`src/rtl/fifo_pkg.sv`:
```
// Shared types and constants for the FIFO read-side streaming block.
package fifo_pkg;

  localparam int BUF_DEPTH = 2;
  localparam int IDX_W     = 1;

  typedef enum logic [1:0] {
    S_EMPTY = 2'd0,
    S_ONE   = 2'd1,
    S_TWO   = 2'd2
  } buf_state_t;

  function automatic logic [1:0] state_entries(input buf_state_t s);
    case (s)
      S_ONE:   return 2'd1;
      S_TWO:   return 2'd2;
      default: return 2'd0;
    endcase
  endfunction

endpackage

```
`src/rtl/fifo_skid_buf.sv`:
```
// Two-entry circular data store for the stream output; head entry drives rd_data.
module fifo_skid_buf
  import fifo_pkg::*;
#(
  parameter int DATA_LEN = 32
) (
  input  logic                rclk,
  input  logic                rst,
  input  logic                wr_en,
  input  logic [DATA_LEN-1:0] wr_data,
  input  logic                rd_en,
  output logic [DATA_LEN-1:0] rd_data
);

  logic [IDX_W-1:0]    head_reg;
  logic [IDX_W-1:0]    tail_reg;
  logic [DATA_LEN-1:0] entries [BUF_DEPTH];

  always_ff @(posedge rclk) begin
    if (rst) begin
      head_reg <= '0;
      tail_reg <= '0;
    end else begin
      if (wr_en) tail_reg <= tail_reg + 1'b1;
      if (rd_en) head_reg <= head_reg + 1'b1;
    end
  end

  // Entries are cleared on reset so the stream output reads zero while idle.
  genvar gi;
  generate
    for (gi = 0; gi < BUF_DEPTH; gi++) begin : g_entry
      logic [DATA_LEN-1:0] entry_reg;

      always_ff @(posedge rclk) begin
        if (rst) begin
          entry_reg <= '0;
        end else if (wr_en && (tail_reg == IDX_W'(gi))) begin
          entry_reg <= wr_data;
        end
      end

      assign entries[gi] = entry_reg;
    end
  endgenerate

  assign rd_data = entries[head_reg];

endmodule

```
`src/rtl/fifo_rd_stream.sv`:
```
// Drains an async FIFO read port into a valid/ready stream through a 2-entry skid buffer.
// Optional rd_count output enabled by defining FIFO_RD_STREAM_CNT_EN.
module fifo_rd_stream
  import fifo_pkg::*;
#(
  parameter int DATA_LEN = 32
) (
  input  logic                rclk,
  input  logic                rst,
  input  logic                fifo_empty,
  input  logic [DATA_LEN-1:0] fifo_rdata,
  output logic                fifo_read_en,
  output logic                m_valid,
  input  logic                m_ready,
  output logic [DATA_LEN-1:0] m_data
`ifdef FIFO_RD_STREAM_CNT_EN
  ,
  output logic [15:0]         rd_count
`endif
);

  buf_state_t state_reg;
  buf_state_t state_next;
  logic       inflight_reg;
  logic       pop;
  logic [1:0] occ;

  assign m_valid = (state_reg != S_EMPTY);
  assign pop     = m_valid & m_ready;

  // A read in flight already owns a buffer slot, so it counts toward occupancy.
  assign occ          = state_entries(state_reg) + {1'b0, inflight_reg};
  assign fifo_read_en = !fifo_empty && !rst && ((occ < 2'(BUF_DEPTH)) || pop);

  always_ff @(posedge rclk) begin
    if (rst) begin
      state_reg    <= S_EMPTY;
      inflight_reg <= 1'b0;
    end else begin
      state_reg    <= state_next;
      inflight_reg <= fifo_read_en;
    end
  end

  always_comb begin
    state_next = state_reg;
    case (state_reg)
      S_EMPTY: if (inflight_reg) state_next = S_ONE;
      S_ONE: begin
        if (inflight_reg && !pop)      state_next = S_TWO;
        else if (pop && !inflight_reg) state_next = S_EMPTY;
      end
      S_TWO:   if (pop && !inflight_reg) state_next = S_ONE;
      default: state_next = S_EMPTY;
    endcase
  end

  always_ff @(posedge rclk) begin
    if (!rst) begin
      assert (!(inflight_reg && (state_reg == S_TWO) && !pop));
    end
  end

  fifo_skid_buf #(
    .DATA_LEN (DATA_LEN)
  ) u_skid_buf (
    .rclk    (rclk),
    .rst     (rst),
    .wr_en   (inflight_reg),
    .wr_data (fifo_rdata),
    .rd_en   (pop),
    .rd_data (m_data)
  );

`ifdef FIFO_RD_STREAM_CNT_EN
  logic [15:0] rd_count_reg;

  always_ff @(posedge rclk) begin
    if (rst) begin
      rd_count_reg <= '0;
    end else if (pop) begin
      rd_count_reg <= rd_count_reg + 16'd1;
    end
  end

  assign rd_count = rd_count_reg;
`endif

endmodule

```
`config.mk`:
```
export PLATFORM = asap7
export DESIGN_NAME = fifo_rd_stream
export DESIGN_NICKNAME = d
export VERILOG_FILES = /design/src/rtl/fifo_pkg.sv /design/src/rtl/fifo_skid_buf.sv /design/src/rtl/fifo_rd_stream.sv
export SDC_FILE = /design/constraint.sdc
export NUM_CORES = 1
export LEC_CHECK = 0
export BUFFER_PORTS_ARGS = -buffer_cell BUFx2_ASAP7_75t_R
export CAP_MARGIN = 20
export CORE_MARGIN = 2.5
export CORE_UTILIZATION = 56
export CORNER = TC
export CTS_CLUSTER_SIZE = 24
export DETAILED_ROUTE_END_ITERATION = 10
export GPL_TIMING_DRIVEN = 0
export PLACE_DENSITY = 0.87
export SYNTH_ARGS = -nofsm -noshare
export SYNTH_HDL_FRONTEND = slang
export SYNTH_SLANG_ARGS = --single-unit
```
`constraint.sdc`:
```
# times in ps, capacitances in fF
create_clock -name rclk -period 283 [get_ports rclk]
set_input_delay 42.45 -clock rclk [delete_from_list [all_inputs] [get_ports rclk]]
set_output_delay 42.45 -clock rclk [all_outputs]
set_load 2 [all_outputs]
```
Word-level counts from Yosys, hierarchy flattened
Cells that the tools add are included.
Cells by class
  muxes and demuxes: 9
  add/subtract/negate cells: 3
  order comparisons: 2
  equality and inequality tests: 5
  bitwise logic cells: 3
  reductions and logical operators: 14
Operators by type and width (count)
  32-bit 2-to-1 mux: 3
  2-bit 2-to-1 mux: 4
  1-bit logical AND: 6
  2-bit one-hot mux with 3 select lines: 1
  1-bit logical NOT: 4
  2-bit inequality test (second input constant): 2
  2-bit one-hot mux with 2 select lines: 1
  3-bit inequality test (second input constant): 1
  3-bit AND reduction: 1
  1-bit adder (second input constant): 2
  2-bit by 1-bit adder with 2-bit output: 1
  2-bit by 1-bit == test with 1-bit output (second input constant): 1
  2-bit == test (second input constant): 1
  2-bit greater-or-equal comparator (second input constant): 1
  2-bit logical NOT: 1
  2-bit < comparator (second input constant): 1
  1-bit inverter with 2-bit output: 1
  2-bit nonzero test: 1
  1-bit AND: 1
  1-bit logical OR: 1
  1-bit inverter: 1
Word-level totals
  word-level logic and storage cells: 42
  input port bits: 36
  output and inout bits: 34
  flip-flop bits (word level): 69

Logic depth before layout (Yosys ltp)
Gate-level depths: netlist (run 1).
  depth after elaboration: 6
  mapped depth: 5
  mapped depth without buffers: 4

By module
Synthesis (run 1) repeated with hierarchy kept, for this count alone.
Second synthesis, totals
  cells, all modules: 352
  area, all modules: 46.219 µm²
Modules (own cells, without submodules)
  fifo_skid_buf: instances 1, cells each 329, area each 43.565 µm²
  fifo_rd_stream: instances 1, cells each 23, area each 2.654 µm²

Worst setup path after synthesis (run 1)
No wires, ideal clock.
  path type: register to output
  from: register u_skid_buf.head_reg
  to: output m_data[11]
  arrival: 174.8 ps
  data required time: 240.6 ps
  stages on the path, launching flop included: 5
  path slack: 65.7 ps
  cells stage by stage: DFFHQNx1 BUFx2 BUFx2 NAND2x1 OA21x2
Between the ends
  word-level cells in the longest chain between the ends: 4
Ends and longest elaborated chain
  from (decl): line fifo_skid_buf.sv:15  | logic [IDX_W-1:0] head_reg;
  from (signal assigned): line fifo_skid_buf.sv:25  | if (rd_en) head_reg <= head_reg + 1'b1;
  1-bit inverter with 2-bit output (not written as such): line fifo_skid_buf.sv:47  | assign rd_data = entries[head_reg];
  32-bit 2-to-1 mux (not written as such) (3 in a row): line fifo_skid_buf.sv:47
  to (decl): line fifo_rd_stream.sv:15  | output logic [DATA_LEN-1:0] m_data
Every way passes these cells. The select of a mux whose other input is x is not followed.

Worst setup path in the final report (run 1)
  from: register u_skid_buf.head_reg
  to: output m_data[9]
Same word-level chain as after synthesis.

==> results of run 1 <==
==> routing by layer <==
metal / GRT usage / vias to the layer above / part of all wire
M4: 0.0345 / 45 / 0.13
M7: 0 / - / 0
M6: 0 / 0 / 0
M2: 0.134 / 1785 / 0.37
M3: 0.109 / 207 / 0.44
M1: - / 1335 / -
M5: 0.0276 / 0 / 0.058
==> synth_stat cells <==
| master | instances |
|---|---|
| BUFx2 | 18 |
| AOI211x1 | 1 |
| BUFx12f | 3 |
| BUFx6f | 4 |
| DFFHQNx1 | 69 |
| OR3x1 | 2 |
| XOR2x2 | 1 |
| NAND2x1 | 98 |
| OA21x2 | 33 |
| AND3x1 | 3 |
| BUFx3 | 3 |
| AO21x1 | 2 |
| INVx1 | 36 |
| AOI21x1 | 2 |
| NAND2x2 | 1 |
| OR2x2 | 2 |
| AND2x2 | 1 |
| OAI21x1 | 1 |
| INVx3 | 1 |
| OA211x2 | 65 |
==> layout make-up <==
| type | instances | area [um2] |
|---|---|---|
| Tap cell | 64 | 1.87 |
| Clock inverter | 2 | 0.146 |
| Clock buffer | 14 | 1.47 |
| Timing Repair Buffer | 81 | 7.19 |
| Multi-Input combinational cell | 212 | 21.9 |
| Inverter | 37 | 1.66 |
| Fill cell | 400 | 20.1 |
| Buffer | 28 | 3.37 |
| Sequential cell | 69 | 20.1 |
==> worst max path at each step <==
stage,slack (ps),startpoint,to
2_1_floorplan,66,u_skid_buf.head_reg$_SDFFE_PP0P_,m_data[11]
3_3_place_gp,31,u_skid_buf.head_reg$_SDFFE_PP0P_,m_data[6]
3_5_place_dp,30,u_skid_buf.head_reg$_SDFFE_PP0P_,m_data[13]
4_1_cts,-3,u_skid_buf.head_reg$_SDFFE_PP0P_,m_data[9]
5_1_grt,-9,u_skid_buf.head_reg$_SDFFE_PP0P_,m_data[9]
6_report,0.7,u_skid_buf.head_reg$_SDFFE_PP0P_,m_data[9]
==> repair_timing <==
action | CTS | global route
endpoints found under the setup margin | 31 | 32
hold buffers | 2 | 1
pin swaps | 0 | 10
cloned | 0 | 1
setup buffers | 5 | 4
gates resized for setup | 11 | 49
endpoints found under the hold margin | 3 | 1
==> logic make-up after synthesis <==
logic type	share of synthesized area
and+or+nand+nor	0.205
AOI/OAI and AO/OA	0.254
DFF	0.438
buffers and inverters	0.100
xor gates and xnor gates	0.00349
==> per-stage QoR <==
stage	setup slack [ps]	cell area [um2]	hold slack, ps	utilization	setup TNS (ps)
detailed placement	30.3	52.8	58.8	0.677	0
global placement	30.8	52.8	59.0	0.677	0
floorplan	65.7	45.9	37.2	-	0
finish	0.711	57.8	6.41	0.741	0
global route	-8.94	57.8	1.70	0.741	-238
CTS	-2.75	55.3	0.626	0.710	-26.2
==> power groups by stage <==
stage	Clock, W	Combinational (W)	Sequential, W
after detailed placement	0	0.000134	0.000336
final	0.000190	0.000153	0.000324
after CTS	0.000191	0.000138	0.000323
after global placement	0	0.000133	0.000335
after floorplan	0	0.0000952	0.000335
after global routing	0.000200	0.000161	0.000325
==> results.toml, run 1 <==
[logic_synthesis]
syn_nets = 382
ys_top_cells_by_area = "DFFHQNx1, NAND2x1, OA211x2, OA21x2, INVx1"
avgSynthCellArea_um2 = 0.133
ys_types = 20
synth_top_area_frac = 0.438
ys_ff_latch = 69
yosysTopAreaCell = "DFFHQNx1"
syn-cell-area_um2 = 45.9
yosys_warnings = 1
yosysSeqAreaShare = 0.438
synthCells = 346

[placement]
place_hpwl_um = 748
place_inst = 478
portBuffers = 68
gp_congestion = 0.545

[hold_path]
hold_path_depth = 2
worstHoldStart = "fifo_rdata[0]"
holdPathEnd = "u_skid_buf.g_entry[0].entry_reg[0]$_SDFFE_PP0P_"
hp-class = "input port to flip-flop"

[sta]
timing.final.crit_period_ps = 282
finClkSkew_ps = 4.65
rsz0062_at_grt = "true"
fin_crit_sh = 0.997
worstMarginPinSlew_ps = 60.8
final_hold_viol_count = 0
max_freq_ghz = 3.54
slew_viol_final = 0
slew_headroom = 0.810
report.final.setup_viol = 0

[worst_setup_path]
r2r_slack_ps = 58
critPathTopFamily = "buffers and inverters"
critPathBufInv = 3
crit_cells = 4
cp_max_fo = 10
crit_type = "flip-flop to output pin"
path_cells = "BUFx6f -> BUFx4f -> OA21x2 -> BUFx2"
critPathLaunchType = "flip-flop"
end_kind = "output pin"
arrival_ps = 240
max_stage_delay_ps = 67
reg2regPathDepth = 6
cp.required_ps = 241
regToRegStartpoint = "inflight_reg$_SDFF_PP0_"
r2r_end = "u_skid_buf.g_entry[1].entry_reg[21]$_SDFFE_PP0P_"
cp_slowest_cell = "DFFHQNx1"

[clock_network]
cts_tree = "done"
clk_pin_slew_worst_paths_ps = 36
clockBufferDepth = 2
cts_buffers = 9
clkLatencyLatePin_ps = 61
cts_sinks = 69
cts_max_level = 3
root_buffer = "BUFx2"

[global_routing]
grt_pass1_vias = 3176
globalRouteOverflowTotal = 0
track_usage = 0.0618
grt_pass1_wl_um = 1560
grt_max_degree = 12

[power]
switching_share = 0.272
powerDensity_nw_per_um2 = 11600
sequentialPowerShare = 0.485
finalPower_w = 0.000668
internal_power_w = 0.000486
combPwrFrac = 0.229
pwr-share-clk = 0.285
p_leak_nw = 58.3
p_sw_w = 0.000182
vdd_drop_max_uv = 3240

[route]
remaining_drc_errors = 0
via_per_inst = 6.65
wl_m4_um = 136
firstDrtPassIters = 4
m3_length_um = 455
vias = 3372
routed_wl_um = 1040
wl_per_cell_um = 2.05
m2_length_um = 389
drt_iter0_drc = 84
drtAntennaViolNets = 0

[final_layout]
final_cell_count_no_fill = 507
nNetsFinal = 474
drive_gt1_frac = 0.549
final_cell_mix = "NAND2x1, BUFx2, DFFHQNx1"
diodes = 0
syn2layout_area_growth_pct = 25.7
final_common_cell = "NAND2x1"
largest_reg_flops = 64

[die]
die_y_um = 14.1
ioPinCount = 70
dieArea_um2 = 198
num_rows = 32
coreArea_um2 = 77.9
initial_core_util = 0.590
fp.dieW_um = 14.1

[run_status]
status = "finished clean"

[flow_run]
maxCapViolCount = 0
No activity file was read; power rests on OpenSTA's default activity.
==> inputs of run 2 (changes only) <==
--- a/config.mk
+++ b/config.mk
@@ -14,6 +14,7 @@
 export DETAILED_ROUTE_END_ITERATION = 10
 export GPL_TIMING_DRIVEN = 0
 export PLACE_DENSITY = 0.87
+export SETUP_SLACK_MARGIN = 10.0
 export SYNTH_ARGS = -nofsm -noshare
 export SYNTH_HDL_FRONTEND = slang
 export SYNTH_SLANG_ARGS = --single-unit
==> run 2 against run 1 <==
Compared with the run above: total power up 0.17%; fmax up 1.1%; final cell count down 0.20%; worst setup slack better by 3.0 ps; combinational power about the same; clock power about the same; global-route usage up 0.077 points; via count down 0.44%; clock skew up 0.36 ps; critical path type unchanged.
==> results.toml, run 2 (synthesized netlist as in run 1, its figures left out) <==
[final_layout]
final_common_cell = "NAND2x1"
largest_reg_flops = 64
diodes = 0
final_cell_mix = "NAND2x1, BUFx2, DFFHQNx1"
syn2layout_area_growth_pct = 25.7
final_area_um2 = 57.7
drive_gt1_frac = 0.548
nNetsFinal = 473

[sta]
report.final.setup_viol = 0
slew_viol_final = 0
finClkSkew_ps = 5.01
whs_ps = 5.54
setup_tns_ps = 0
worstMarginPinSlew_ps = 61.4
slew_headroom = 0.808
max_freq_ghz = 3.58
final_hold_viol_count = 0
rsz0062_at_grt = "true"
fin_crit_sh = 0.987
layout_setup_ws_ps = 3.67
timing.final.crit_period_ps = 279

[worst_setup_path]
arrival_ps = 237
cp.required_ps = 241
crit_type = "flip-flop to output pin"
critPathLaunchType = "flip-flop"
reg2regPathDepth = 6
cp_max_fo = 8
end_kind = "output pin"

[die]
initial_core_util = 0.590
coreArea_um2 = 77.9
dieArea_um2 = 198
num_rows = 32
ioPinCount = 70
die_y_um = 14.1
fp.dieW_um = 14.1

[placement]
place_hpwl_um = 748
portBuffers = 68
dp_slack_ps = 30.3
dpl_cell_area_um2 = 52.8
gp_congestion = 0.545

[power]
pwr-share-clk = 0.286
vdd_drop_max_uv = 3090
p_sw_w = 0.000183
internal_power_w = 0.000486
p_leak_nw = 58.3
powerDensity_nw_per_um2 = 11600
finalPower_w = 0.000669
switching_share = 0.273
sequentialPowerShare = 0.484
combPwrFrac = 0.229

[global_routing]
grt_pass1_wl_um = 1580
track_usage = 0.0625
grt_max_degree = 12
globalRouteOverflowTotal = 0
grt_pass1_vias = 3226

[route]
routed_wl_um = 1030
m3_length_um = 449
firstDrtPassIters = 4
wl_per_cell_um = 2.04
via_per_inst = 6.63
drt_iter0_drc = 62
vias = 3357
wl_m4_um = 136
m2_length_um = 385
remaining_drc_errors = 0
drtAntennaViolNets = 0

[clock_network]
cts_max_level = 3
cts_sinks = 69
cts_buffers = 9
clk_pin_slew_worst_paths_ps = 37
clockBufferDepth = 2
cts_tree = "done"
root_buffer = "BUFx2"
clkLatencyLatePin_ps = 62

[run_status]
status = "finished clean"

[flow_run]
maxCapViolCount = 0

[hold_path]
hp-class = "input port to flip-flop"
hold_path_depth = 2
==> run 2: changes by cell type in the layout (fill, tap and decap cells not counted) <==
cell,previous run,this run
BUFx6f,18,20
BUFx4f,5,3
BUFx3,15,14
==> run 2: layer usage <==
metal,track usage,vias up
M1,-,1333
M2,0.136,1750
M3,0.112,223
M4,0.0339,49
M5,0.0266,2
M6,0,0
M7,0,-
==> run 2: area by class of cell <==
cell class | instances | area [um2]
Buffer | 28 | 3.43
Clock buffer | 14 | 1.47
Clock inverter | 2 | 0.146
Fill cell | 401 | 20.2
Inverter | 37 | 1.66
Multi-Input combinational cell | 212 | 21.9
Sequential cell | 69 | 20.1
Tap cell | 64 | 1.87
Timing Repair Buffer | 80 | 7.10
==> run 2: stage by stage <==
stage,util,cells
final,0.741,506
after global routing,0.741,506
after CTS,0.728,503
after detailed placement,0.677,478
after global placement,0.677,478
after floorplan,-,346
==> run 2: worst max-delay path, stage by stage (launching register included) <==
cell	delay (ps)
DFFHQNx1	65
BUFx6f	31
BUFx12f	23
NAND2x2	11
OA21x2	25
BUFx6f	17
==> run 2: power by group through the flow <==
stage | clock, W | combinational (W) | sequential (W)
floorplan | 0 | 0.0000952 | 0.000335
global placement | 0 | 0.000133 | 0.000335
detailed placement | 0 | 0.000134 | 0.000336
CTS | 0.000191 | 0.000149 | 0.000323
global route | 0.000201 | 0.000161 | 0.000325
finish | 0.000192 | 0.000153 | 0.000324
==> run 2: final timing paths <==
| path | from | endpoint | slack (ps) |
|---|---|---|---|
| setup / recovery | u_skid_buf.head_reg$_SDFFE_PP0P_ | m_data[6] | 4 |
| hold / removal | fifo_rdata[28] | u_skid_buf.g_entry[0].entry_reg[28]$_SDFFE_PP0P_ | 6 |
| setup reg to reg | inflight_reg$_SDFF_PP0_ | u_skid_buf.g_entry[1].entry_reg[21]$_SDFFE_PP0P_ | 58 |
| hold reg to reg | u_skid_buf.g_entry[1].entry_reg[14]$_SDFFE_PP0P_ | u_skid_buf.g_entry[1].entry_reg[14]$_SDFFE_PP0P_ | 82 |
==> run 2: what timing repair did <==
item | 4_1_cts | 5_1_grt
gates cloned | 1 | 0
gates resized for setup | 46 | 16
endpoints found under the setup margin | 31 | 33
endpoints found under the hold margin | 3 | 1
pin swaps | 2 | 11
hold buffers | 2 | 1
setup buffers | 6 | 2
